<file path="config.mk">
export PLATFORM = asap7
export DESIGN_NAME = decode_ctrl_pipe
export DESIGN_NICKNAME = d
export VERILOG_FILES = /design/src/rtl/decode_pkg.sv /design/src/rtl/decode_lane.sv /design/src/rtl/decode_ctrl_pipe.sv
export SDC_FILE = /design/constraint.sdc
export NUM_CORES = 1
export LEC_CHECK = 0
export BUFFER_PORTS_ARGS = -buffer_cell BUFx3_ASAP7_75t_R
export CORE_UTILIZATION = 25
export CORNER = TC
export DETAILED_ROUTE_END_ITERATION = 8
export HOLD_SLACK_MARGIN = 3.0
export SETUP_SLACK_MARGIN = 30.0
export SYNTH_ARGS = -nofsm -noshare
export SYNTH_HDL_FRONTEND = slang
export SYNTH_HIERARCHICAL = 1
export SYNTH_MINIMUM_KEEP_SIZE = 0
export SYNTH_SLANG_ARGS = --single-unit
</file>
<file path="constraint.sdc">
# times in ps, capacitances in fF
create_clock -name clk -period 345 [get_ports clk]
set_input_delay 103.5 -clock clk [delete_from_list [all_inputs] [get_ports clk]]
set_output_delay 103.5 -clock clk [all_outputs]
set_load 1 [all_outputs]
</file>
<file path="src/rtl/decode_pkg.sv">
// Shared decode constants, load/store codes and the per-lane control bundle
// carried through the decode pipe.
package decode_pkg;

    localparam logic [6:0] OP_R     = 7'b0110011;
    localparam logic [6:0] OP_I     = 7'b0010011;
    localparam logic [6:0] OP_LOAD  = 7'b0000011;
    localparam logic [6:0] OP_JALR  = 7'b1100111;
    localparam logic [6:0] OP_B     = 7'b1100011;
    localparam logic [6:0] OP_S     = 7'b0100011;
    localparam logic [6:0] OP_JAL   = 7'b1101111;
    localparam logic [6:0] OP_AUIPC = 7'b0010111;
    localparam logic [6:0] OP_LUI   = 7'b0110111;

    localparam logic [6:0] F7_BASE   = 7'b0000000;
    localparam logic [6:0] F7_ALT    = 7'b0100000;
    localparam logic [6:0] F7_MULDIV = 7'b0000001;

    localparam logic [2:0] LT_LB   = 3'b000;
    localparam logic [2:0] LT_LH   = 3'b001;
    localparam logic [2:0] LT_LW   = 3'b010;
    localparam logic [2:0] LT_LBU  = 3'b011;
    localparam logic [2:0] LT_LHU  = 3'b100;
    localparam logic [2:0] LT_NONE = 3'b111;

    localparam logic [1:0] ST_SB   = 2'b00;
    localparam logic [1:0] ST_SH   = 2'b01;
    localparam logic [1:0] ST_SW   = 2'b10;
    localparam logic [1:0] ST_NONE = 2'b11;

    typedef enum logic [1:0] {
        BUF_EMPTY = 2'd0,
        BUF_FULL  = 2'd1,
        BUF_SKID  = 2'd2
    } buf_state_e;

    typedef struct packed {
        logic       alu_src;
        logic       mem_write;
        logic [2:0] load_type;
        logic [1:0] store_type;
        logic       wb_load;
        logic       wb_reg_file;
        logic       invalid;
        logic       muldiv;
        logic [4:0] rd;
    } ctrl_t;

    // Control word seen on the outputs out of reset: nothing enabled, no load/store.
    function automatic ctrl_t ctrl_idle();
        ctrl_t c;
        c            = '0;
        c.load_type  = LT_NONE;
        c.store_type = ST_NONE;
        return c;
    endfunction

endpackage

</file>
<file path="src/rtl/decode_lane.sv">
// Combinational RV32I decode of one instruction word into ctrl_t.
// RV_MEXT_EN: when defined, R-type func7=0000001 (M extension) decodes as legal muldiv.
module decode_lane
    import decode_pkg::*;
(
    input  logic [31:0] inst_i,
    output ctrl_t       ctrl_o
);

    logic [6:0] opcode;
    logic [2:0] func3;
    logic [6:0] func7;
    logic       is_r, is_md, is_i, is_jalr, is_b, is_jal, is_auipc, is_lui;
    logic       ld_ok, st_ok, legal;
    logic [2:0] lt;
    logic [1:0] st;
    logic       unused_bits;

    assign opcode      = inst_i[6:0];
    assign func3       = inst_i[14:12];
    assign func7       = inst_i[31:25];
    assign unused_bits = ^inst_i[24:15];

    assign is_r     = (opcode == OP_R) && ((func7 == F7_BASE) || (func7 == F7_ALT));
`ifdef RV_MEXT_EN
    assign is_md    = (opcode == OP_R) && (func7 == F7_MULDIV);
`else
    assign is_md    = 1'b0;
`endif
    assign is_i     = (opcode == OP_I);
    assign is_jalr  = (opcode == OP_JALR);
    assign is_b     = (opcode == OP_B);
    assign is_jal   = (opcode == OP_JAL);
    assign is_auipc = (opcode == OP_AUIPC);
    assign is_lui   = (opcode == OP_LUI);

    always_comb begin
        lt = LT_NONE;
        case (func3)
            3'b000:  lt = LT_LB;
            3'b001:  lt = LT_LH;
            3'b010:  lt = LT_LW;
            3'b100:  lt = LT_LBU;
            3'b101:  lt = LT_LHU;
            default: lt = LT_NONE;
        endcase
        st = ST_NONE;
        case (func3)
            3'b000:  st = ST_SB;
            3'b001:  st = ST_SH;
            3'b010:  st = ST_SW;
            default: st = ST_NONE;
        endcase
    end

    assign ld_ok = (opcode == OP_LOAD) && (lt != LT_NONE);
    assign st_ok = (opcode == OP_S) && (st != ST_NONE);
    assign legal = is_r | is_md | is_i | ld_ok | st_ok | is_lui | is_auipc | is_jalr | is_b | is_jal;

    // Every enable below is built only from legal terms, so an invalid lane drives them all low.
    always_comb begin
        ctrl_o             = ctrl_idle();
        ctrl_o.rd          = inst_i[11:7];
        ctrl_o.invalid     = ~legal;
        ctrl_o.alu_src     = is_i | ld_ok | st_ok | is_lui | is_auipc | is_jalr;
        ctrl_o.mem_write   = st_ok;
        ctrl_o.wb_load     = ld_ok;
        ctrl_o.wb_reg_file = is_r | is_md | is_i | ld_ok | is_lui | is_auipc | is_jalr | is_jal;
        ctrl_o.muldiv      = is_md;
        ctrl_o.load_type   = ld_ok ? lt : LT_NONE;
        ctrl_o.store_type  = st_ok ? st : ST_NONE;
    end

endmodule

</file>
<file path="src/rtl/decode_ctrl_pipe.sv">
// Registered LANES-wide decode stage with 2-entry skid buffer and saturating illegal counter.
// Latency 1 cycle; in_ready drops the cycle after the skid entry fills. RV_MEXT_EN enables M decode.
module decode_ctrl_pipe
    import decode_pkg::*;
#(
    parameter int LANES = 1,
    parameter int CNT_W = 8
) (
    input  logic                 clk,
    input  logic                 rst_n,
    input  logic                 flush_i,
    input  logic                 in_valid,
    output logic                 in_ready,
    input  logic [32*LANES-1:0]  in_inst,
    output logic                 out_valid,
    input  logic                 out_ready,
    output logic [LANES-1:0]     out_alu_src,
    output logic [LANES-1:0]     out_mem_write,
    output logic [LANES-1:0]     out_wb_load,
    output logic [LANES-1:0]     out_wb_reg_file,
    output logic [LANES-1:0]     out_invalid,
    output logic [LANES-1:0]     out_muldiv,
    output logic [3*LANES-1:0]   out_load_type,
    output logic [2*LANES-1:0]   out_store_type,
    output logic [5*LANES-1:0]   out_rd,
    output logic [CNT_W-1:0]     illegal_cnt,
    output logic                 illegal_seen
);

    localparam logic [CNT_W+2:0] CNT_MAX = {3'b000, {CNT_W{1'b1}}};

    buf_state_e              state_q, state_d;
    logic                    in_ready_q, in_ready_d;
    ctrl_t [LANES-1:0]       dec, main_q, main_d, skid_q, skid_d;
    logic [CNT_W-1:0]        cnt_q, cnt_d;
    logic                    seen_q, seen_d;
    logic                    accept;
    logic [2:0]              pop_inv;
    logic [CNT_W+2:0]        sum;

    for (genvar l = 0; l < LANES; l++) begin : g_lane
        decode_lane u_lane (
            .inst_i (in_inst[32*l +: 32]),
            .ctrl_o (dec[l])
        );
        assign out_alu_src[l]          = main_q[l].alu_src;
        assign out_mem_write[l]        = main_q[l].mem_write;
        assign out_wb_load[l]          = main_q[l].wb_load;
        assign out_wb_reg_file[l]      = main_q[l].wb_reg_file;
        assign out_invalid[l]          = main_q[l].invalid;
        assign out_muldiv[l]           = main_q[l].muldiv;
        assign out_load_type[3*l +: 3] = main_q[l].load_type;
        assign out_store_type[2*l +: 2]= main_q[l].store_type;
        assign out_rd[5*l +: 5]        = main_q[l].rd;
    end

    assign in_ready     = in_ready_q & ~flush_i;
    assign out_valid    = (state_q != BUF_EMPTY);
    assign accept       = in_valid & in_ready;
    assign illegal_cnt  = cnt_q;
    assign illegal_seen = seen_q;

    // main_q always holds the oldest bundle; skid_q only the one that arrived behind a stall.
    always_comb begin
        state_d = state_q;
        main_d  = main_q;
        skid_d  = skid_q;
        if (flush_i) begin
            state_d = BUF_EMPTY;
        end else begin
            case (state_q)
                BUF_EMPTY: begin
                    if (accept) begin
                        state_d = BUF_FULL;
                        main_d  = dec;
                    end
                end
                BUF_FULL: begin
                    if (accept && !out_ready) begin
                        state_d = BUF_SKID;
                        skid_d  = dec;
                    end else if (accept) begin
                        main_d  = dec;
                    end else if (out_ready) begin
                        state_d = BUF_EMPTY;
                    end
                end
                BUF_SKID: begin
                    if (out_ready) begin
                        state_d = BUF_FULL;
                        main_d  = skid_q;
                    end
                end
                default: state_d = BUF_EMPTY;
            endcase
        end
        in_ready_d = (state_d != BUF_SKID);
    end

    always_comb begin
        pop_inv = 3'd0;
        for (int l = 0; l < LANES; l++) begin
            pop_inv = pop_inv + 3'(dec[l].invalid);
        end
        sum    = {3'b000, cnt_q} + {{CNT_W{1'b0}}, pop_inv};
        cnt_d  = cnt_q;
        seen_d = seen_q;
        if (accept) begin
            cnt_d = (sum > CNT_MAX) ? {CNT_W{1'b1}} : sum[CNT_W-1:0];
            if (pop_inv != 3'd0) begin
                seen_d = 1'b1;
            end
        end
    end

    always_ff @(posedge clk or negedge rst_n) begin
        if (!rst_n) begin
            state_q    <= BUF_EMPTY;
            in_ready_q <= 1'b1;
            cnt_q      <= '0;
            seen_q     <= 1'b0;
            for (int l = 0; l < LANES; l++) begin
                main_q[l] <= ctrl_idle();
                skid_q[l] <= ctrl_idle();
            end
        end else begin
            state_q    <= state_d;
            in_ready_q <= in_ready_d;
            cnt_q      <= cnt_d;
            seen_q     <= seen_d;
            main_q     <= main_d;
            skid_q     <= skid_d;
        end
    end

endmodule
</file>
==> run summary, run 1 <==
• clock latency on the worst-skew pair: 57 ps
• number of port buffers: 52
• M4 routed wirelength: 85 µm
• area after detailed placement: 48.0 µm²
• Crit Reg-Reg Endpoint: skid_q[2]
• post-DR wirelength/cell: 1.68 µm
• Top-Level Pins: 64
• status: finished clean
• clock network power share: 21.8%
• Post-Route WL: 835 µm
• top-area cell type share of the netlist area: 43.0%
• max cap viols: 0
• synthesized area per cell: 0.128 µm²
• vias in the first global route: 2879
• site row count: 45
• leading cell type in the layout, fill and taps excluded: BUFx3_ASAP7_75t_R
• aggregate negative setup slack: 0 ps
• TritonCTS buffer count: 5
• number of flip-flops and latches in the synthesized netlist: 44
• r2r worst-path depth: 6
• Final Skew: 3.26 ps
• Cells after Synth: 303
• average via count per standard cell: 6.06
• Worst path most repeated cell: AO21x1_ASAP7_75t_R
• setup repair after global routing missed its margin: no
• Crit path buffers/inverters: 2
• signed area change from the synthesized netlist to the final layout: 26.9%
• iteration-0 DRC count of the detailed router: 108
• via total after detailed routing: 3014
• Die Outline Area: 209 µm²
• worst min-delay path class: flip-flop to flip-flop
• start point of the worst hold path: illegal_seen
• global-route wire length before repair: 1370 µm
• cell type contributing the most total cell area after synthesis: DFFASRHQNx1_ASAP7_75t_R
• M2 Resource Use GR: 11.1%
• FFs w/ async S/R, synth: 100%
• data arrival time of the worst path: 348 ps
• Worst Tran Pin Value: 161 ps
• worst max-slew margin expressed relative to the limit: 49.6%
• number of distinct library cells after synthesis: 26
• die width: 14.5 µm
• core box area: 151 µm²
• Switching Share: 32.2%
• length of routed M3 wiring: 410 µm
• buffer levels on the longest clock path: 2
• CTS tree: done
• top fanout value on the critical path: 5
• # diodes: 0
• launching element type of the critical path: primary input
• final count of pins violating max slew: 0
• final cell utilization of the core: 32.6%
• routability congestion estimate: 0.542
• commonest cells after routing, fill and taps aside: 75 x BUFx3_ASAP7_75t_R, 55 x INVx1_ASAP7_75t_R, 44 x DFFASRHQNx1_ASAP7_75t_R, 44 x TIEHIx1_ASAP7_75t_R, 34 x OA21x2_ASAP7_75t_R
• critical path start-end classification: primary input to flip-flop
• H-tree lvl count: 2
• initial cell density of the core: 25.7%
• Lkg Pwr: 38.6 nW
• pin count of the biggest net entering global routing: 45
• final-report hold violation count: 0
• power density relative to cell area: 8910 mW/mm²
• final global-route overflow total: 0
• clk sinks: 44
• upper clock frequency limit: 3240 MHz
• WP depth: 9
• Comb pwr share: 33.6%
• area of all placed cells without fillers: 49.2 µm²
• most area-consuming cells after synthesis: DFFASRHQNx1_ASAP7_75t_R 43%, OA21x2_ASAP7_75t_R 9.0%, OR3x1_ASAP7_75t_R 6.8%
• number of nets in the layout: 443
• cell at the root of the clock tree: BUFx4_ASAP7_75t_R
• count of fill cells added during filler insertion: 735
• M3 track demand over resource in global routing: 10.2%
• Worst path max stage delay: 61 ps
• total routing usage reported by global routing: 5.01%
• Synth Flop Type: DFFASRHQNx1_ASAP7_75t_R
• post-route antenna net violation count: 0
• M4 routing resource usage after global routing: 1.81%
• number of remaining DRC errors: 0
• number of synthesis warnings: 33
• sequential share of power: 44.5%
• worst hold path cell count: 1
• slowest stage cell on the critical path: OR5x1_ASAP7_75t_R
• final setup violation count: 0
• worst vdd rail ir drop: 0.00237 V
• clock transition time at the flip-flop clock pins of the worst setup and hold paths: 25 ps
• sink of the worst hold path: illegal_seen
• post-synth design cell area: 38.8 µm²
• list of cells traversed by the critical path: BUFx3 > AO21x1 > OR2x2 > AO21x1 > AND4x1 > INVx1 > OR5x1 > OR3x1 > AOI21x1
• crit share post-route: 89.6%
• family of cells with the greatest summed delay on the critical path: simple AND/OR/NAND/NOR gates
• switching power of the nets: 0.141 mW
• CP required: 384 ps
• fraction of the yosys area taken by sequential cells: 43.0%
• crit path time final: 309 ps
• layout cell share with drive strength beyond 1: 32.9%
• Worst Setup End Kind: flip-flop
• global route hottest layer: M2
• Internal Pwr Total: 0.297 mW
• number of detailed-routing iterations run before antenna repair: 4
• die boundary height: 14.5 µm
• M2 routed wirelength after detailed routing: 318 µm
• worst reg2reg setup slack: 63 ps
• worst reg2reg path startpoint: state_q[0]
• half-perimeter wire length after detailed placement: 598 µm
==> cell usage after synthesis, drive strengths merged (2+ instances only) <==
master     instances
NOR2              10
OAI21              2
BUF               26
AND4               2
AND5               2
NAND2             20
AO21              28
OR5                2
AOI21              7
OR3               30
DFFASRHQN         44
INV               56
AO221             16
OR4               10
OR2                8
OA21              34
==> logic make-up (layout without fill, tap and decap cells) <==
family / after synthesis / count (layout) / share of synthesized area (%)
compound gates: 88 / 88 / 24.3
buf+inv: 82 / 143 / 11.8
flops: 44 / 44 / 43.0
other cells: 2 / 45 / 0.226
simple gates: 87 / 87 / 20.6
==> routing by layer <==
layer  share of wire [%]  vias to the layer above
M5                   2.5                        0
M3                    49                      197
M1                     -                     1174
M4                    10                       30
M2                    38                     1613
M7                     0                        -
M6                     0                        0
==> how the worst max path moves through the flow <==
stage                     start             end  slack (ps)
CTS                  state_q[1]       out_valid          36
global route        in_inst[12]  illegal_cnt[4]          31
global placement    in_inst[12]  illegal_cnt[4]         -29
detailed placement  in_inst[12]  illegal_cnt[4]         -31
finish              in_inst[12]  illegal_cnt[4]          36
floorplan           in_inst[13]  illegal_cnt[4]         -24
==> cell type report <==
cell class                      instances  area [µm²]  share of cell area, %
Timing Repair Buffer                   79        7.09                   14.4
Sequential cell                        44        16.7                   33.9
Inverter                               56        2.46                   5.01
Clock buffer                            7       0.860                   1.75
Clock inverter                          1      0.0729                  0.148
Tap cell                               90        2.62                   5.34
Multi-Input combinational cell        175        17.4                   35.4
Tie cell                               45        1.97                   4.00
==> power by group through the flow <==
stage          registers (mW)  logic (mW)  clock network [mW]
3_3_place_gp            0.199       0.146                   0
6_report                0.195       0.147              0.0956
3_5_place_dp            0.200       0.147                   0
4_1_cts                 0.195       0.148              0.0982
5_1_grt                 0.197       0.157               0.102
2_1_floorplan           0.194       0.106                   0
==> per-stage QoR <==
stage | power (mW) | hold slack [ps] | instances | setup WS (ps)
after floorplan | 0.300 | 53.9 | 346 | -24.1
after global placement | 0.344 | 56.1 | 487 | -28.6
after detailed placement | 0.347 | 56.5 | 487 | -31.0
after CTS | 0.442 | 55.7 | 497 | 36.0
after global routing | 0.456 | 56.7 | 497 | 30.7
final | 0.438 | 55.2 | 497 | 36.0
==> worst reg2reg max path, stage delays in order (launching register included) <==
cell	delay, ps
DFFASRHQNx1_ASAP7_75t_R	67
BUFx3_ASAP7_75t_R	26
OR2x2_ASAP7_75t_R	24
OR5x1_ASAP7_75t_R	50
BUFx6f_ASAP7_75t_R	28
NAND2x1_ASAP7_75t_R	45
OA21x2_ASAP7_75t_R	24
==> repair_timing <==
item,CTS,global route
setup endpoints to repair,1,0
gates resized for setup,2,0
setup buffers,2,0
hold buffers,0,0
==> sequential cells by signal, indices dropped and copies added, names as in the netlist, 2 cells and up <==
register        count
skid_q             16
illegal_cnt         8
out_rd              5
out_load_type       3
out_store_type      2
state_q             2
No activity file was read; power rests on OpenSTA's default activity.
==> inputs of run 2 (changes only) <==
Settings changed: CTS_BUF_LIST set to BUFx8_ASAP7_75t_R.
==> run 2 against run 1 <==
Compared with the run above: count of clock-buffer cells in the layout unchanged; global-route usage about the same; flip-flop and latch count unchanged; cell count up 0.20%; via count up 0.23%; critical path type unchanged; critical endpoint is now illegal_cnt[2]; largest cell class unchanged.
==> run summary, run 2 (synthesis results as in run 1) <==
• status: finished clean
• commonest cells after routing, fill and taps aside: 75 x BUFx3_ASAP7_75t_R, 52 x INVx1_ASAP7_75t_R, 44 x DFFASRHQNx1_ASAP7_75t_R, 44 x TIEHIx1_ASAP7_75t_R, 34 x OA21x2_ASAP7_75t_R
• final cell utilization of the core: 33.3%, +0.67 points
• pin count of the biggest net entering global routing: 45, unchanged
• Top-Level Pins: 64, unchanged
• length of routed M3 wiring: 420 µm, +2.4%
• setup slack at placement: -31.0 ps, unchanged
• Worst Setup End Kind: flip-flop
• upper clock frequency limit: 3240 MHz, about the same
• Largest register FFs: 16, unchanged
• clk sinks: 44, unchanged
• die boundary height: 14.5 µm, unchanged
• worst max-slew margin expressed relative to the limit: 48.8%, -0.76 points
• TritonCTS buffer count: 5, unchanged
• average via count per standard cell: 6.07, about the same
• crit path time final: 309 ps, -0.0665 ps
• CP required: 375 ps, -10 ps
• initial cell density of the core: 25.7%, unchanged
• launching element type of the critical path: primary input
• area of all placed cells without fillers: 50.2 µm², +2.0%
• Worst Tran Pin Value: 164 ps, +2.43 ps
• cell at the root of the clock tree: BUFx8_ASAP7_75t_R
• data arrival time of the worst path: 339 ps, -10 ps
• post-DR wirelength/cell: 1.71 µm, +1.8%
• aggregate negative setup slack: 0 ps, unchanged
• placed insts: 487, unchanged
• leading cell type in the layout, fill and taps excluded: BUFx3_ASAP7_75t_R
• via total after detailed routing: 3021, +0.23%
• core box area: 151 µm², unchanged
• worst vdd rail ir drop: 0.00273 V, +15%
• signed area change from the synthesized netlist to the final layout: 29.4%
• final setup violation count: 0, unchanged
• top fanout value on the critical path: 5, unchanged
• number of nets in the layout: 444, +0.23%
• max cap viols: 0, unchanged
• Final Skew: 2.26 ps, -1.00 ps
• layout cell share with drive strength beyond 1: 34.3%, +1.4 points
• worst min-delay path class: flip-flop to flip-flop
• Worst Setup Slack, final: 36.1 ps, +0.0665 ps
• power density relative to cell area: 9310 mW/mm², +4.6%
• count of fill cells added during filler insertion: 732, -0.41%
• area after detailed placement: 48.0 µm², unchanged
• final count of pins violating max slew: 0, unchanged
• post-cts hold buffer count: 0, unchanged
• M2 routed wirelength after detailed routing: 332 µm, +4.4%
• number of port buffers: 52, unchanged
• die width: 14.5 µm, unchanged
• iteration-0 DRC count of the detailed router: 95, -12%
• clock latency on the worst-skew pair: 48 ps, -9 ps
• H-tree lvl count: 2, unchanged
• clock transition time at the flip-flop clock pins of the worst setup and hold paths: 17 ps, -8 ps
• vias in the first global route: 2876, -0.10%
• final global-route overflow total: 0, unchanged
• Most flops, register: skid_q
• final standard cell count with taps included and fillers excluded: 498, +0.20%
• crit share post-route: 89.5%, about the same
• final-report hold violation count: 0, unchanged
• global-route wire length before repair: 1370 µm, +0.29%
• total routing usage reported by global routing: 5.02%, +0.013 points
• # diodes: 0, unchanged
• Lkg Pwr: 40.2 nW, +4.1%
• number of detailed-routing iterations run before antenna repair: 4, unchanged
• M4 routed wirelength: 79 µm, -7.1%
• overall power after layout: 0.467 mW, +6.7%
• post-route worst hold slack: 55.8 ps, +0.574 ps
• buffer levels on the longest clock path: 2, unchanged
• half-perimeter wire length after detailed placement: 598 µm, unchanged
• site row count: 45, unchanged
• number of remaining DRC errors: 0, unchanged
• setup repair after global routing missed its margin: no
• critical path start-end classification: primary input to flip-flop
• Die Outline Area: 209 µm², unchanged
• routability congestion estimate: 0.542, unchanged
• CTS tree: done
• post-route antenna net violation count: 0, unchanged
• Post-Route WL: 852 µm, +2.0%
## run 2: cell types whose count changed in the layout (fill, tap and decap cells not counted), moves of 2 or more
cell	previous run	this run
BUFx4_ASAP7_75t_R	5	0
BUFx8_ASAP7_75t_R	2	7
INVx1_ASAP7_75t_R	55	52
INVx2_ASAP7_75t_R	1	4
BUFx12f_ASAP7_75t_R	0	2
## run 2: metal layers
layer / up-vias / part of all wire, % / track usage (%)
M2: 1653 / 39 / 11.2
M1: 1176 / - / -
M7: - / 0 / 0
M4: 24 / 9.3 / 1.83
M5: 0 / 2.3 / 1.30
M6: 0 / 0 / 0
M3: 168 / 49 / 10.1
## run 2: critical path: stages
cell and delay (ps):
BUFx3_ASAP7_75t_R 13, NAND2x1_ASAP7_75t_R 11, OR4x2_ASAP7_75t_R 45, OR3x1_ASAP7_75t_R 33, AND4x2_ASAP7_75t_R 24, BUFx3_ASAP7_75t_R 21, AND5x2_ASAP7_75t_R 33, OA211x2_ASAP7_75t_R 40
AOI21x1_ASAP7_75t_R 14
## run 2: report_power, final
part	switching (mW)	internal, mW
clock network	0.0507	0.0699
registers	0.0237	0.173
logic	0.0699	0.0806
total	0.144	0.323
## run 2: final timing paths
path,cells after the start,slack (ps),end,startpoint
min,1,56,illegal_seen,illegal_seen
max reg2reg,5,69,out_rd[1],state_q[0]
max in group asynchronous,1,191,skid_q[10],rst_n
max,9,36,illegal_cnt[2],in_inst[1]
min in group asynchronous,1,71,illegal_cnt[7],rst_n
min reg2reg,1,56,illegal_seen,illegal_seen
## run 2: layout make-up
class | count | area, µm² | area share, %
clock inverters | 1 | 0.0729 | 0.145
flip-flops and latches | 44 | 16.7 | 33.2
tie cells | 45 | 1.97 | 3.92
clock buffers | 7 | 1.22 | 2.44
repair buffers | 80 | 7.49 | 14.9
inverters | 56 | 2.51 | 5.00
multi-input cells | 175 | 17.6 | 35.1
well taps | 90 | 2.62 | 5.23
## run 2: timing repair
action                     CTS  global route
gates resized for setup      8             4
setup endpoints to repair    3             5
setup buffers                2             1
pin swaps                    6             1
==> inputs of run 3 (changes only) <==
Settings changed: PLACE_DENSITY set to 0.57.
==> run 3 against run 2 <==
Compared with the run above: global-route usage about the same; register-to-register slack worse by 12 ps; die area unchanged; sequential share of layout area up 0.37 points; clock skew up 0.44 ps; highest routed layer unchanged.
==> run summary, run 3 (synthesis results as in run 1) <==
• status: finished clean
• Worst path max stage delay: 63 ps, +18 ps
• leading cell type in the layout, fill and taps excluded: BUFx3_ASAP7_75t_R
• Crit path buffers/inverters: 2, unchanged
• post-cts hold buffer count: 0, unchanged
• crit share post-route: 91.1%, +1.6 points
• overall power after layout: 0.445 mW, -4.8%
• M4 routing resource usage after global routing: 1.87%, +0.038 points
• TritonCTS buffer count: 5, unchanged
• Worst Setup End Kind: flip-flop
• Worst Setup Slack, final: 30.6 ps, -5.50 ps
• placed insts: 488, +0.21%
• die boundary height: 14.5 µm, unchanged
• worst max-slew margin expressed relative to the limit: 61.9%, +13 points
• family of cells with the greatest summed delay on the critical path: simple AND/OR/NAND/NOR gates
• final cell utilization of the core: 32.9%, -0.37 points
• clk sinks: 44, unchanged
• Worst path most repeated cell: AO21x1_ASAP7_75t_R
• Crit Reg-Reg Endpoint: out_store_type[0]
• signed area change from the synthesized netlist to the final layout: 28.0%
• worst hold path cell count: 1, unchanged
• WP depth: 9, unchanged
• top fanout value on the critical path: 5, unchanged
• global-route wire length before repair: 1370 µm, +0.15%
• r2r worst-path depth: 4, -1
• max cap viols: 0, unchanged
• final-report hold violation count: 0, unchanged
• M3 track demand over resource in global routing: 10.4%, +0.31 points
• power density relative to cell area: 8960 mW/mm², -3.8%
• Post-Route WL: 846 µm, -0.70%
• via total after detailed routing: 2993, -0.93%
• setup slack at placement: -29.2 ps, +1.86 ps
• M2 routed wirelength after detailed routing: 339 µm, +2.1%
• Largest register FFs: 16, unchanged
• number of port buffers: 52, unchanged
• critical path start-end classification: primary input to flip-flop
• CP required: 387 ps, +12 ps
• M4 routed wirelength: 69 µm, -13%
• global route hottest layer: M2
• Top-Level Pins: 64, unchanged
• upper clock frequency limit: 3180 MHz, -1.7%
• layout cell share with drive strength beyond 1: 34.2%, -0.16 points
• area of all placed cells without fillers: 49.6 µm², -1.1%
• start point of the worst hold path: illegal_seen
• Die Outline Area: 209 µm², unchanged
• final setup violation count: 0, unchanged
• area after detailed placement: 48.0 µm², about the same
• routability congestion estimate: 0.552, +1.7%
• Most flops, register: skid_q
• Final Skew: 2.70 ps, +0.438 ps
• aggregate negative setup slack: 0 ps, unchanged
• Lkg Pwr: 39.1 nW, -2.8%
• length of routed M3 wiring: 421 µm, +0.24%
• post-route antenna net violation count: 0, unchanged
• worst reg2reg path startpoint: state_q[0]
• worst vdd rail ir drop: 0.00240 V, -12%
• number of detailed-routing iterations run before antenna repair: 4, unchanged
• final count of pins violating max slew: 0, unchanged
• clock latency on the worst-skew pair: 48 ps, about the same
• setup repair after global routing missed its margin: no
• buffer levels on the longest clock path: 2, unchanged
• post-route worst hold slack: 55.7 ps, -0.0701 ps
• slowest stage cell on the critical path: OR5x1_ASAP7_75t_R
• data arrival time of the worst path: 356 ps, +17 ps
• die width: 14.5 µm, unchanged
• list of cells traversed by the critical path: BUFx4f > AO21x1 > OR2x2 > AO21x1 > AND4x2 > INVx2 > OR5x1 > OR4x1 > OA21x2
• site row count: 45, unchanged
• cell at the root of the clock tree: BUFx8_ASAP7_75t_R
• launching element type of the critical path: primary input
• final global-route overflow total: 0, unchanged
• crit path time final: 314 ps, +5.50 ps
• clock transition time at the flip-flop clock pins of the worst setup and hold paths: 17 ps, about the same
• sink of the worst hold path: illegal_seen
• post-DR wirelength/cell: 1.70 µm, -0.50%
• # diodes: 0, unchanged
• total routing usage reported by global routing: 4.99%, -0.032 points
• number of remaining DRC errors: 0, unchanged
• CTS tree: done
• pin count of the biggest net entering global routing: 34, -24%
• half-perimeter wire length after detailed placement: 613 µm, +2.5%
• worst min-delay path class: flip-flop to flip-flop
• worst reg2reg setup slack: 57 ps, -12 ps
• commonest cells after routing, fill and taps aside: 76 x BUFx3_ASAP7_75t_R, 53 x INVx1_ASAP7_75t_R, 44 x DFFASRHQNx1_ASAP7_75t_R, 44 x TIEHIx1_ASAP7_75t_R, 34 x OA21x2_ASAP7_75t_R
• average via count per standard cell: 6.02, -0.73%
• final standard cell count with taps included and fillers excluded: 497, -0.20%
• vias in the first global route: 2811, -2.3%
• M2 Resource Use GR: 10.9%, -0.34 points
• initial cell density of the core: 25.7%, unchanged
• H-tree lvl count: 2, unchanged
• Worst Tran Pin Value: 122 ps, -41.9 ps
• iteration-0 DRC count of the detailed router: 93, -2.1%
• number of nets in the layout: 444, unchanged
• core box area: 151 µm², unchanged
[run 3: worst max-delay path by stage]
stage	startpoint	endpoint	slack [ps]
after floorplan	in_inst[13]	illegal_cnt[4]	-24
after global placement	in_inst[12]	illegal_cnt[4]	-30
after detailed placement	in_inst[12]	illegal_cnt[4]	-29
after CTS	in_inst[12]	illegal_cnt[4]	27
after global routing	in_inst[12]	illegal_cnt[5]	27
final	in_inst[12]	illegal_cnt[5]	31
[run 3: layer usage]
layer / vias up / part of all wire (%)
M1: 1175 / -
M3: 135 / 50
M4: 27 / 8.2
M5: 0 / 2.0
M7: - / 0
M6: 0 / 0
M2: 1656 / 40
[run 3: layout make-up]
class                   instances  area (µm²)
well taps                      90        2.62
inverters                      56        2.51
clock inverters                 2       0.102
repair buffers                 80        7.20
fillers                       754         101
multi-input cells             175        17.7
tie cells                      45        1.97
clock buffers                   5       0.875
flip-flops and latches         44        16.7
[run 3: what timing repair did]
action | in CTS | in global routing
gates cloned | 0 | 0
setup buffers | 0 | 2
gates resized for setup | 1 | 9
setup endpoints to repair | 4 | 4
pin swaps | 0 | 12
[run 3: report_power, final]
| group | switching (mW) | total, mW | internal (mW) |
|---|---|---|---|
| logic | 0.0690 | 0.149 | 0.0800 |
| registers | 0.0241 | 0.197 | 0.173 |
| clock network | 0.0484 | 0.0992 | 0.0508 |
